===== config.mk =====
export PLATFORM = ihp-sg13g2
export DESIGN_NAME = core_sequencer
export DESIGN_NICKNAME = d
export VERILOG_FILES = /design/src/rtl/core_sequencer_pkg.sv /design/src/rtl/core_sequencer_pc_unit.sv /design/src/rtl/core_sequencer.sv
export SDC_FILE = /design/constraint.sdc
export NUM_CORES = 1
export LEC_CHECK = 0
export BUFFER_PORTS_ARGS = -buffer_cell sg13g2_buf_2
export CORE_MARGIN = 17
export CORE_UTILIZATION = 50
export DETAILED_ROUTE_END_ITERATION = 16
export PLACE_DENSITY = 0.73
export SLEW_MARGIN = 15
export SYNTH_ARGS = -nofsm -noshare
export SYNTH_HDL_FRONTEND = slang
export SYNTH_SLANG_ARGS = --single-unit
export TNS_END_PERCENT = 30

===== constraint.sdc =====
create_clock -name clk -period 4.9 [get_ports clk]
set_input_delay 0 -clock clk [delete_from_list [all_inputs] [get_ports clk]]
set_output_delay 0 -clock clk [all_outputs]
set_load 0.05 [all_outputs]

===== src/rtl/core_sequencer_pkg.sv =====
// Shared types for the multi-cycle sequencer: instruction word, decoder branch codes,
// FSM state encoding and reset defaults.
package core_sequencer_pkg;

    localparam int unsigned XLEN_DEF     = 32;
    localparam logic [31:0] RESET_PC_DEF = 32'h0000_0000;

    typedef logic [31:0] instruction;

    typedef enum logic [1:0] {
        NO_JUMP = 2'd0,
        BEQ     = 2'd1,
        BLT     = 2'd2
    } ctrBranch;

    typedef enum logic [2:0] {
        FETCH,
        DECODE,
        EXECUTE,
        MEM,
        WB,
        HALT
    } seq_state_e;

    function automatic logic branch_taken(input ctrBranch br, input logic zero, input logic neg);
        return ((br == BEQ) && zero) || ((br == BLT) && neg);
    endfunction

endpackage


===== src/rtl/core_sequencer_pc_unit.sv =====
// PC register with next-PC adder/mux; only aligned targets are committed on retire.
module pc_unit
    import core_sequencer_pkg::*;
#(
    parameter int unsigned       XLEN     = XLEN_DEF,
    parameter logic [XLEN-1:0]   RESET_PC = XLEN'(RESET_PC_DEF)
) (
    input  logic            clk,
    input  logic            rst_n,
    input  logic            taken,
    input  logic [XLEN-1:0] offset,
    input  logic            retire,
    output logic [XLEN-1:0] pc,
    output logic            misaligned
);

    logic [XLEN-1:0] pc_q;
    logic [XLEN-1:0] pc_d;
    logic [XLEN-1:0] next_pc;

    always_comb begin
        next_pc    = taken ? (pc_q + offset) : (pc_q + XLEN'(4));
        misaligned = (next_pc[1:0] != 2'b00);
        pc_d       = (retire && !misaligned) ? next_pc : pc_q;
    end

    always_ff @(posedge clk or negedge rst_n) begin
        if (!rst_n) begin
            pc_q <= RESET_PC;
        end else begin
            pc_q <= pc_d;
        end
    end

    assign pc = pc_q;

endmodule


===== src/rtl/core_sequencer.sv =====
// Multi-cycle control FSM: fetch handshake, decode latch, execute, memory, writeback,
// retirement bookkeeping and sticky misaligned-target halt.
module core_sequencer
    import core_sequencer_pkg::*;
#(
    parameter int unsigned       XLEN     = XLEN_DEF,
    parameter logic [XLEN-1:0]   RESET_PC = XLEN'(RESET_PC_DEF)
) (
    input  logic            clk,
    input  logic            rst_n,
    output logic            imem_req,
    output logic [XLEN-1:0] imem_addr,
    input  logic            imem_ready,
    input  logic [31:0]     imem_rdata,
    output instruction      insn,
    input  logic            dec_rwe,
    input  logic            dec_dwe,
    input  logic            dec_regSelect,
    input  ctrBranch        dec_branch,
    input  logic [XLEN-1:0] dec_offset,
    input  logic            alu_zero,
    input  logic            alu_neg,
    output logic            dmem_req,
    output logic            dmem_we,
    input  logic            dmem_ready,
    output logic            rf_we,
    output logic [XLEN-1:0] pc,
    output logic [31:0]     instret,
    output logic            fault
);

    seq_state_e      state_q, state_d;
    instruction      insn_q;
    logic            rwe_q, dwe_q, rsel_q;
    ctrBranch        branch_q;
    logic [XLEN-1:0] offset_q;
    logic            taken_q;
    logic [31:0]     instret_q;
    logic            fault_q;

    logic            taken_now;
    logic            pc_taken;
    logic            is_load;
    logic            retire;
    logic            misaligned;

    always_comb begin
        state_d   = state_q;
        retire    = 1'b0;
        taken_now = branch_taken(branch_q, alu_zero, alu_neg);
        is_load   = rwe_q && !rsel_q && !dwe_q;
        // Flags are only live in EXECUTE; later retirements use the latched decision.
        pc_taken  = (state_q == EXECUTE) ? taken_now : taken_q;

        case (state_q)
            FETCH:   if (imem_ready) state_d = DECODE;
            DECODE:  state_d = EXECUTE;
            EXECUTE: begin
                if (dwe_q || is_load) state_d = MEM;
                else if (rwe_q)       state_d = WB;
                else                  retire  = 1'b1;
            end
            MEM: begin
                if (dmem_ready) begin
                    if (is_load) state_d = WB;
                    else         retire  = 1'b1;
                end
            end
            WB:      retire  = 1'b1;
            HALT:    state_d = HALT;
            default: state_d = FETCH;
        endcase

        if (retire) state_d = misaligned ? HALT : FETCH;
    end

    always_ff @(posedge clk or negedge rst_n) begin
        if (!rst_n) begin
            state_q   <= FETCH;
            insn_q    <= '0;
            rwe_q     <= 1'b0;
            dwe_q     <= 1'b0;
            rsel_q    <= 1'b0;
            branch_q  <= NO_JUMP;
            offset_q  <= '0;
            taken_q   <= 1'b0;
            instret_q <= '0;
            fault_q   <= 1'b0;
        end else begin
            state_q <= state_d;
            if (state_q == FETCH && imem_ready) insn_q <= imem_rdata;
            if (state_q == DECODE) begin
                rwe_q    <= dec_rwe;
                dwe_q    <= dec_dwe;
                rsel_q   <= dec_regSelect;
                branch_q <= dec_branch;
                offset_q <= dec_offset;
            end
            if (state_q == EXECUTE) taken_q <= taken_now;
            if (retire && !misaligned) instret_q <= instret_q + 32'd1;
            if (retire && misaligned)  fault_q   <= 1'b1;
        end
    end

    pc_unit #(
        .XLEN     (XLEN),
        .RESET_PC (RESET_PC)
    ) u_pc_unit (
        .clk        (clk),
        .rst_n      (rst_n),
        .taken      (pc_taken),
        .offset     (offset_q),
        .retire     (retire),
        .pc         (pc),
        .misaligned (misaligned)
    );

    // Reset state is FETCH, so the fetch request is qualified to stay low while held in reset.
    assign imem_req  = rst_n && (state_q == FETCH);
    assign imem_addr = pc;
    assign dmem_req  = (state_q == MEM);
    assign dmem_we   = (state_q == MEM) && dwe_q;
    assign rf_we     = (state_q == WB);
    assign insn      = insn_q;
    assign instret   = instret_q;
    assign fault     = fault_q;

endmodule


==> impl_metrics.py, run 1 <==
metrics = {
    "status": {
        "outcome": "finished, violations left",
        "violations": "max-fanout violations",
    },
    "critical_path": {
        "worst-setup-path-type": "reg2reg",
        "worstSetupStartpointType": "flip-flop",
        "timing.rr.start": "state_q[0]$_DFFE_PN0P_",
        "cp-startpoint": "state_q[0]$_DFFE_PN0P_",
        "crit_fanout": 6,
        "cp.arrival_ps": 3070,
        "crit_path_end_kind": "flip-flop",
        "crit_required_ps": 5150,
    },
    "cts": {
        "cts.clk_slew.worst_paths_ps": 30,
        "cts_resized": 0,
        "insertion_delay_ps": 370,
        "postCtsSetupBuffers": 0,
        "cts.path.max_buffers": 3,
        "numCtsBuffers": 49,
        "clkSinkCount": 138,
        "htreeDepth": 5,
        "cts_tree": "built",
        "root_buffer": "buf_8",
    },
    "logic_synthesis": {
        "syn_area_um2": 14100,
        "ys_seq_area_share_pct": 48.1,
        "synth_top_area_share_pct": 48.1,
        "ys_top_cells_by_area": "dfrbpq_1, mux2_1, buf_1, xnor2_1, xor2_1",
        "yosysTopAreaCell": "dfrbpq_1",
        "post-synth-top-count-cell": "dfrbpq_1",
        "syn_nets": 906,
        "synthTopCellsByCount": "dfrbpq_1, buf_1, nand2_1, mux2_1, a21oi_1",
        "ys_seq_elements": 138,
        "synth_flop_cell": "dfrbpq_1",
        "synth_cells": 831,
        "avgSynthCellArea_um2": 16.9,
        "yosysWarnings": 1,
        "ys_types": 35,
    },
    "drt": {
        "drc": 0,
        "route.vias.total": 6793,
        "dr.pass1.iters": 4,
        "ant_nets": 0,
        "routed_wirelength_um": 32400,
        "wl_per_cell_um": 28.4,
        "metal2_length_um": 17100,
        "vias_per_cell": 5.96,
        "wl_metal3_um": 14500,
        "wl_metal4_um": 794,
        "drtIter0Drc": 342,
        "highest_layer": "Metal4",
    },
    "sta": {
        "max_slew_margin_pct": 79.4,
        "max_freq_mhz": 355,
        "drv_fanout": 1,
        "tns_ps": 0,
        "fin_crit_ps": 2820,
        "rsz0062_at_grt": "false",
        "slew_violations": 0,
        "hold_viol_final": 0,
        "period_share_pct": 57.5,
        "worst_slew_pin_slew_ps": 516,
        "setup_viol": 0,
        "finClkSkew_ps": 7.80,
    },
    "flow_run": {
        "maxCapViolCount": 0,
    },
    "global_route": {
        "grt_usage_pct": 10.6,
        "grt_pass1_vias": 7043,
        "grt_pass1_wl_um": 50100,
        "grt-ovfl-total": 0,
        "antenna_found_initial": 0,
        "grt_max_degree": 17,
    },
    "place": {
        "io_buffer_count": 207,
        "place.gp.congestion": 0.592,
        "dpl.hpwl_um": 22200,
    },
    "layout": {
        "drive_above_1_share_pct": 23.3,
        "diodes": 0,
        "final_net_count": 1206,
        "layout-area-overhead-vs-synth_pct": 31.2,
    },
    "min_path": {
        "hp-class": "in2reg",
        "hold_start": "dec_offset[10]",
    },
    "floorplan": {
        "io_pins": 208,
        "initial_core_util_pct": 51.8,
        "num_rows": 43,
        "tapCellCount": 0,
        "die_y_um": 202,
        "dieWidth_um": 202,
        "dieArea_um2": 40700,
        "core_um2": 27200,
    },
    "pwr": {
        "vdd_drop_max_mv": 5.89,
        "p_leak_nw": 704,
        "power_density_nw_per_um2": 359,
        "finalPower_mw": 6.63,
    },
}
[placed cells by master, fill, tap and decap left out, drive strengths merged, types with 43 or more instances in the layout]
cell / synthesis / routed
dlygate4sd3: 0 / 76
nor2: 52 / 52
dfrbpq: 138 / 138
xor2: 43 / 43
nand2: 69 / 69
xnor2: 47 / 47
a21oi: 57 / 57
mux2: 65 / 65
buf: 102 / 324
o21ai: 45 / 45
[layout make-up]
cell class / instances / area, µm²
sequential: 138 / 6760
multi-input combinational: 566 / 6380
fill: 1229 / 8700
clock inverter: 10 / 54.4
inverter: 25 / 142
clock buffer: 49 / 1500
timing repair buffer: 351 / 3610
[critical path, cell delays in order (launching register included)]
cell	delay, ps
dfrbpq_1	230
buf_1	160
o21ai_1	70
o21ai_1	50
a21o_1	160
nand4_1	230
nor4_2	220
nand4_1	300
nor4_2	280
and4_1	250
and2_2	150
nand2_2	90
nor4_2	250
nand3_1	150
xnor2_1	110
[metrics by stage]
| step | util, % | instances | instance area [µm²] | setup WS (ps) | hold WS, ps |
|---|---|---|---|---|---|
| global route | 68.0 | 1139 | 18500 | 1860 | 152 |
| floorplan | - | 831 | 14100 | 2040 | 95.6 |
| global placement | 57.7 | 1004 | 15700 | 2350 | 162 |
| CTS | 68.0 | 1139 | 18500 | 2190 | 155 |
| finish | 68.0 | 1139 | 18500 | 2080 | 166 |
| detailed placement | 57.7 | 1004 | 15700 | 2220 | 165 |
[cells by family (layout without fill, tap and decap cells)]
group,after synthesis,count (layout),share of synthesized area [%]
AOI/OAI and AO/OA,128,128,8.97
xor gates and xnor gates,90,90,9.29
buffers and inverters,127,435,6.55
DFF,138,138,48.1
muxes,65,65,8.39
and+or+nand+nor,283,283,18.7
[sequential cells by signal (all words and copies together) (netlist names)]
signal and flops:
branch_q 2, dwe_q 1, fault 1, insn 32
instret 32, offset_q 32, rsel_q 1, rwe_q 1
state_q 3, taken_q 1, u_pc_unit.pc 32
[power breakdown]
part,total (mW),internal (mW),switching (mW)
sequential,2.46,2.15,0.315
clock,1.40,0.973,0.427
combinational,2.76,1.07,1.70
total,6.63,4.19,2.44
[timing repair]
item / 4_1_cts / 5_1_grt
hold endpoints to repair: 73 / 0
setup endpoints to repair: 0 / 0
hold buffers: 76 / 0
[path summary, 6_finish.rpt]
path,end,slack (ps),cells after the start
max,instret[31]$_DFFE_PN0P_,2080,14
min,offset_q[10]$_DFFE_PN0P_,170,4
max in group asynchronous,instret[27]$_DFFE_PN0P_,3470,7
max reg2reg,instret[31]$_DFFE_PN0P_,2080,14
min reg2reg,instret[4]$_DFFE_PN0P_,290,1
min in group asynchronous,u_pc_unit.pc[18]$_DFFE_PN0P_,280,2
[layer usage]
| layer | track usage (%) | vias to the layer above |
|---|---|---|
| Metal4 | 0.281 | 0 |
| Metal1 | - | 3516 |
| Metal3 | 16.7 | 127 |
| Metal2 | 26.3 | 3150 |
| Metal5 | 0 | - |
Note: power is estimated with default switching activity, not from simulation.
==> run 2, diff against run 1 <==
Clock period 4.9 ns to 2.7 ns, I/O delays scaled along.
==> run 2 against run 1 <==
  * The flow still finishes with violations (max-fanout violations)
  * Hold slack better by 4.3 ps
  * Cell count up 0.44%
  * Global-route usage fell by 0.13 points
  * Via count increased by 0.43%
  * Sequential share of layout area down 0.079 points
  * Critical path type unchanged
  * Largest power group unchanged
==> impl_metrics.py, run 2 (synthesized netlist as in run 1, its figures left out) <==
metrics = {
    "critical_path": {
        "cpPeakStageDelay_ps": 270,
        "cp_num_buf_inv": 1,
        "crit_top_cell": "nor4_2",
        "crit_required_ps": 2960,
        "crit_fanout": 6,
        "worstPathCellList": "nor2_2 > and4_1 > or4_2 > nand4_1 > nor4_2 > nand4_1 > buf_2 > nor4_2 > and4_1 > and2_2 > nand2_2 > nor4_2 > nand3_1 > xnor2_1",
        "worstSetupStartpointType": "flip-flop",
        "cp_top_family": "simple AND/OR/NAND/NOR gates",
        "cpMaxStageDelayCell": "nor4_2",
        "cp.arrival_ps": 2780,
        "worst-setup-path-type": "reg2reg",
        "crit_path_end_kind": "flip-flop",
    },
    "drt": {
        "route.vias.total": 6822,
        "routed_wirelength_um": 31900,
        "metal2_length_um": 16700,
        "drtIter0Drc": 425,
        "ant_nets": 0,
        "wl_metal3_um": 14300,
        "drc": 0,
        "wl_metal4_um": 805,
        "vias_per_cell": 5.96,
        "dr.pass1.iters": 5,
        "wl_per_cell_um": 27.9,
    },
    "layout": {
        "regArea_um2": 6760,
        "finalInstanceArea_um2": 18500,
        "n_fill_cell": 1242,
        "final_cell_mix": "buf_2, dfrbpq_1, dlygate4sd3_1",
        "multiInputGateArea_um2": 6390,
        "instances_no_fill": 1144,
        "drive_above_1_share_pct": 23.5,
        "final_net_count": 1211,
        "diodes": 0,
        "layout_commonest_cell": "buf_2",
        "layout-area-overhead-vs-synth_pct": 31.5,
    },
    "global_route": {
        "grt_pass1_vias": 7099,
        "grt_max_degree": 17,
        "antenna_found_initial": 0,
        "grt-ovfl-total": 0,
        "grt_usage_pct": 10.4,
        "grt_pass1_wl_um": 49400,
    },
    "min_path": {
        "hp-class": "in2reg",
    },
    "place": {
        "dp_cells": 1008,
        "io_buffer_count": 207,
        "dpl-instance-area_um2": 15700,
        "dpl.hpwl_um": 22300,
        "place_ws_ps": 166,
        "place.gp.congestion": 0.582,
    },
    "floorplan": {
        "io_pins": 208,
        "dieWidth_um": 202,
        "dieArea_um2": 40700,
        "tapCellCount": 0,
        "num_rows": 43,
        "core_um2": 27200,
        "initial_core_util_pct": 51.8,
        "die_y_um": 202,
    },
    "sta": {
        "setup_viol": 0,
        "hold_viol_final": 0,
        "max_freq_mhz": 397,
        "rsz0062_at_grt": "false",
        "max_slew_margin_pct": 86.2,
        "drv_fanout": 1,
        "worst_slew_pin_slew_ps": 346,
        "slew_violations": 0,
        "period_share_pct": 93.3,
        "tns_ps": 0,
        "finClkSkew_ps": 16.0,
        "fin_crit_ps": 2520,
        "setup_ws_ps": 181,
    },
    "pwr": {
        "finalPower_mw": 12.0,
        "power_density_nw_per_um2": 649,
        "vdd_drop_max_mv": 8.37,
        "p_leak_nw": 697,
    },
    "cts": {
        "insertion_delay_ps": 380,
        "root_buffer": "buf_8",
        "cts.path.max_buffers": 3,
        "cts_resized": 0,
        "clkSinkCount": 138,
        "cts_tree": "built",
        "numCtsBuffers": 49,
        "cts.clk_slew.worst_paths_ps": 30,
        "htreeDepth": 5,
    },
    "status": {
        "violations": "max-fanout violations",
        "outcome": "finished, violations left",
    },
    "flow_run": {
        "maxCapViolCount": 0,
    },
}
run 2: changes by cell type in the layout (fill, tap and decap cells not counted):
| cell | change |
|---|---|
| nor3_2 | +1 |
| nor3_1 | -1 |
| buf_2 | +3 |
| dlygate4sd3_1 | -1 |
| buf_1 | +3 |
run 2: layer usage:
metal | vias to the layer above | part of all wire, % | global-route usage, %
Metal3 | 146 | 45 | 16.5
Metal1 | 3533 | - | -
Metal5 | - | 0 | 0
Metal2 | 3143 | 52 | 26.1
Metal4 | 0 | 2.5 | 0.260
run 2: metrics by stage:
stage / hold slack, ps / utilization, %
after floorplan: 95.6 / -
after CTS: 156 / 68.1
after detailed placement: 164 / 57.8
after global routing: 122 / 68.1
final: 170 / 68.1
after global placement: 164 / 57.8
run 2: tightest hold or removal path, delay by kind of cell:
family          cells  cell delay, ps
simple gates        1              30
compound gates      1              40
buf+inv             2             430
run 2: layout make-up:
class | instances | share of cell area (%)
clock buffer | 49 | 8.13
clock inverter | 10 | 0.294
inverter | 25 | 0.765
multi-input combinational | 566 | 34.5
sequential | 138 | 36.6
timing repair buffer | 356 | 19.7
run 2: worst paths after layout:
check	end	startpoint	cells past startpoint	slack (ps)
max	instret[31]$_DFFE_PN0P_	state_q[2]$_DFFE_PN0P_	14	180
min	offset_q[28]$_DFFE_PN0P_	dec_offset[28]	4	170
max reg2reg	instret[31]$_DFFE_PN0P_	state_q[2]$_DFFE_PN0P_	14	180
min reg2reg	instret[4]$_DFFE_PN0P_	instret[4]$_DFFE_PN0P_	1	290
max in group asynchronous	instret[24]$_DFFE_PN0P_	rst_n	5	1620
min in group asynchronous	offset_q[30]$_DFFE_PN0P_	rst_n	2	250
run 2: power breakdown:
group	total, mW	internal [mW]	switching [mW]
Sequential	4.49	3.90	0.594
Combinational	4.98	1.93	3.05
Clock	2.52	1.77	0.757
Total	12.0	7.60	4.40
run 2: repair_timing:
action / 4_1_cts / 5_1_grt
setup buffers: 0 / 2
endpoints found under the hold margin: 74 / 0
hold buffers: 75 / 0
endpoints found under the setup margin: 0 / 2
==> run 3, diff against run 2 <==
==> constraint.sdc (replaced) <==
create_clock -name clk -period 2.7 [get_ports clk]
set_input_delay 0.135 -clock clk [delete_from_list [all_inputs] [get_ports clk]]
set_output_delay 0.135 -clock clk [all_outputs]
set_load 0.05 [all_outputs]
==> run 3 against run 2 <==
  * The flow still finishes with violations (max-fanout violations)
  * Non-clock buffer count down 3
  * Cell count down 0.26%
  * Critical path depth unchanged
  * First-iteration DRC count down 16%
  * Count of clock-buffer cells in the layout unchanged
  * Power down 0.49%
  * Routed wire length down 0.98%
  * Flip-flop and latch count unchanged
  * Cell area down 0.38%
  * Clock skew down 1.7 ps
  * Core utilization down 0.26 points
  * Critical path type unchanged
  * Highest routed layer is now Metal5
==> impl_metrics.py, run 3 (synthesized netlist as in run 1, its figures left out) <==
metrics = {
    "critical_path": {
        "crit_required_ps": 2950,
        "cpMaxStageDelayCell": "nand4_1",
        "worstPathCellList": "buf_1 > nand2b_1 > and3_1 > a21o_1 > nand4_1 > nor4_2 > nand4_1 > nor4_2 > and4_1 > and2_2 > nand2_2 > nor4_2 > nand3_1 > xnor2_1",
        "crit_top_cell": "nor4_2",
        "crit_fanout": 7,
        "crit_path_end_kind": "flip-flop",
        "cp.arrival_ps": 2760,
        "regToRegSetupSlack_ps": 190,
        "timing.rr.start": "state_q[0]$_DFFE_PN0P_",
        "cpPeakStageDelay_ps": 240,
        "worstSetupStartpointType": "flip-flop",
        "rr_worst_depth": 14,
        "worstReg2RegEnd": "instret[31]$_DFFE_PN0P_",
        "worst-setup-path-type": "reg2reg",
    },
    "floorplan": {
        "core_um2": 27200,
        "io_pins": 208,
        "num_rows": 43,
        "dieWidth_um": 202,
        "tapCellCount": 0,
        "die_y_um": 202,
        "dieArea_um2": 40700,
        "initial_core_util_pct": 51.8,
    },
    "cts": {
        "cts_resized": 0,
        "cts.path.max_buffers": 3,
        "root_buffer": "buf_8",
        "cts.clk_slew.worst_paths_ps": 20,
        "numCtsBuffers": 49,
        "clkSinkCount": 138,
        "insertion_delay_ps": 370,
        "cts_tree": "built",
        "htreeDepth": 5,
    },
    "sta": {
        "period_share_pct": 92.9,
        "drv_fanout": 1,
        "tns_ps": 0,
        "finClkSkew_ps": 14.3,
        "setup_viol": 0,
        "max_slew_margin_pct": 82.2,
        "fin_crit_ps": 2510,
        "max_freq_mhz": 399,
        "hold_viol_final": 0,
        "slew_violations": 0,
        "worst_slew_pin_slew_ps": 447,
    },
    "min_path": {
        "min_to": "state_q[1]$_DFFE_PN0P_",
        "hold_start": "dmem_ready",
        "hold_depth": 4,
        "hp-class": "in2reg",
    },
    "global_route": {
        "antenna_found_initial": 0,
        "grt_max_degree": 17,
        "grt_pass1_wl_um": 48300,
        "grt-ovfl-total": 0,
        "grt_pass1_vias": 6914,
        "grt_usage_pct": 10.2,
    },
    "place": {
        "place.gp.congestion": 0.582,
        "dpl-instance-area_um2": 15700,
        "dp_cells": 1009,
        "dpl.hpwl_um": 21900,
        "io_buffer_count": 207,
    },
    "drt": {
        "dr.pass1.iters": 4,
        "wl_per_cell_um": 27.7,
        "routed_wirelength_um": 31600,
        "drtIter0Drc": 355,
        "drc": 0,
        "route.vias.total": 6722,
        "vias_per_cell": 5.89,
        "ant_nets": 0,
    },
    "status": {
        "violations": "max-fanout violations",
        "outcome": "finished, violations left",
    },
    "layout": {
        "final_util_pct": 67.8,
        "instances_no_fill": 1141,
        "layout-area-overhead-vs-synth_pct": 31.0,
        "finalInstanceArea_um2": 18400,
        "diodes": 0,
        "layout_commonest_cell": "buf_2",
        "final_cell_mix": "buf_2, dfrbpq_1, buf_1",
        "drive_above_1_share_pct": 23.4,
        "n_fill_cell": 1198,
        "final_net_count": 1208,
    },
    "flow_run": {
        "maxCapViolCount": 0,
    },
    "pwr": {
        "power_density_nw_per_um2": 648,
        "p_leak_nw": 715,
        "vdd_drop_max_mv": 7.88,
    },
}
## run 3: layout make-up
cell class,instances,area (µm²),area share (%)
repair buffers,353,3570,19.4
multi-input cells,566,6390,34.7
clock buffers,49,1500,8.17
inverters,25,142,0.768
flip-flops and latches,138,6760,36.7
clock inverters,10,54.4,0.295
## run 3: worst max-delay path by stage
stage               cells after the start                   start                       to
finish                                 14  state_q[0]$_DFFE_PN0P_  instret[31]$_DFFE_PN0P_
global route                           14  state_q[0]$_DFFE_PN0P_  instret[28]$_DFFE_PN0P_
CTS                                    14  state_q[0]$_DFFE_PN0P_  instret[31]$_DFFE_PN0P_
detailed placement                     14  state_q[0]$_DFFE_PN0P_  instret[31]$_DFFE_PN0P_
global placement                       14  state_q[0]$_DFFE_PN0P_  instret[31]$_DFFE_PN0P_
floorplan                              14  state_q[2]$_DFFE_PN0P_  instret[31]$_DFFE_PN0P_
## run 3: what timing repair did
action / CTS / global route
endpoints found under the hold margin: 70 / 0
hold buffers: 70 / 0
setup buffers: 0 / 3
setup endpoints to repair: 0 / 4
## run 3: stage by stage
stage | hold WS (ps) | setup WS (ps) | power (mW)
finish | 26.9 | 192 | 11.9
global route | 69.5 | -9.43 | 12.6
CTS | 8.47 | 141 | 11.9
detailed placement | 270 | 158 | 9.33
global placement | 274 | 241 | 9.27
floorplan | 231 | 115 | 8.20
## run 3: metal layers
metal	vias up	track usage [%]	wire [µm]
Metal1	3513	-	-
Metal4	4	0.444	674
Metal5	-	0	4
Metal3	97	16.2	14200
Metal2	3108	25.2	16700
## run 3: power breakdown
part	switching, mW	internal (mW)
clock	0.754	1.77
sequential	0.586	3.90
combinational	3.03	1.90
## run 3: critical path, delay by kind of cell, from the launching register on
family / cells / cell delay (ps)
buffers and inverters: 1 / 130
AOI/OAI and AO/OA: 1 / 140
DFF: 1 / 230
and+or+nand+nor: 11 / 1770
xor gates and xnor gates: 1 / 110
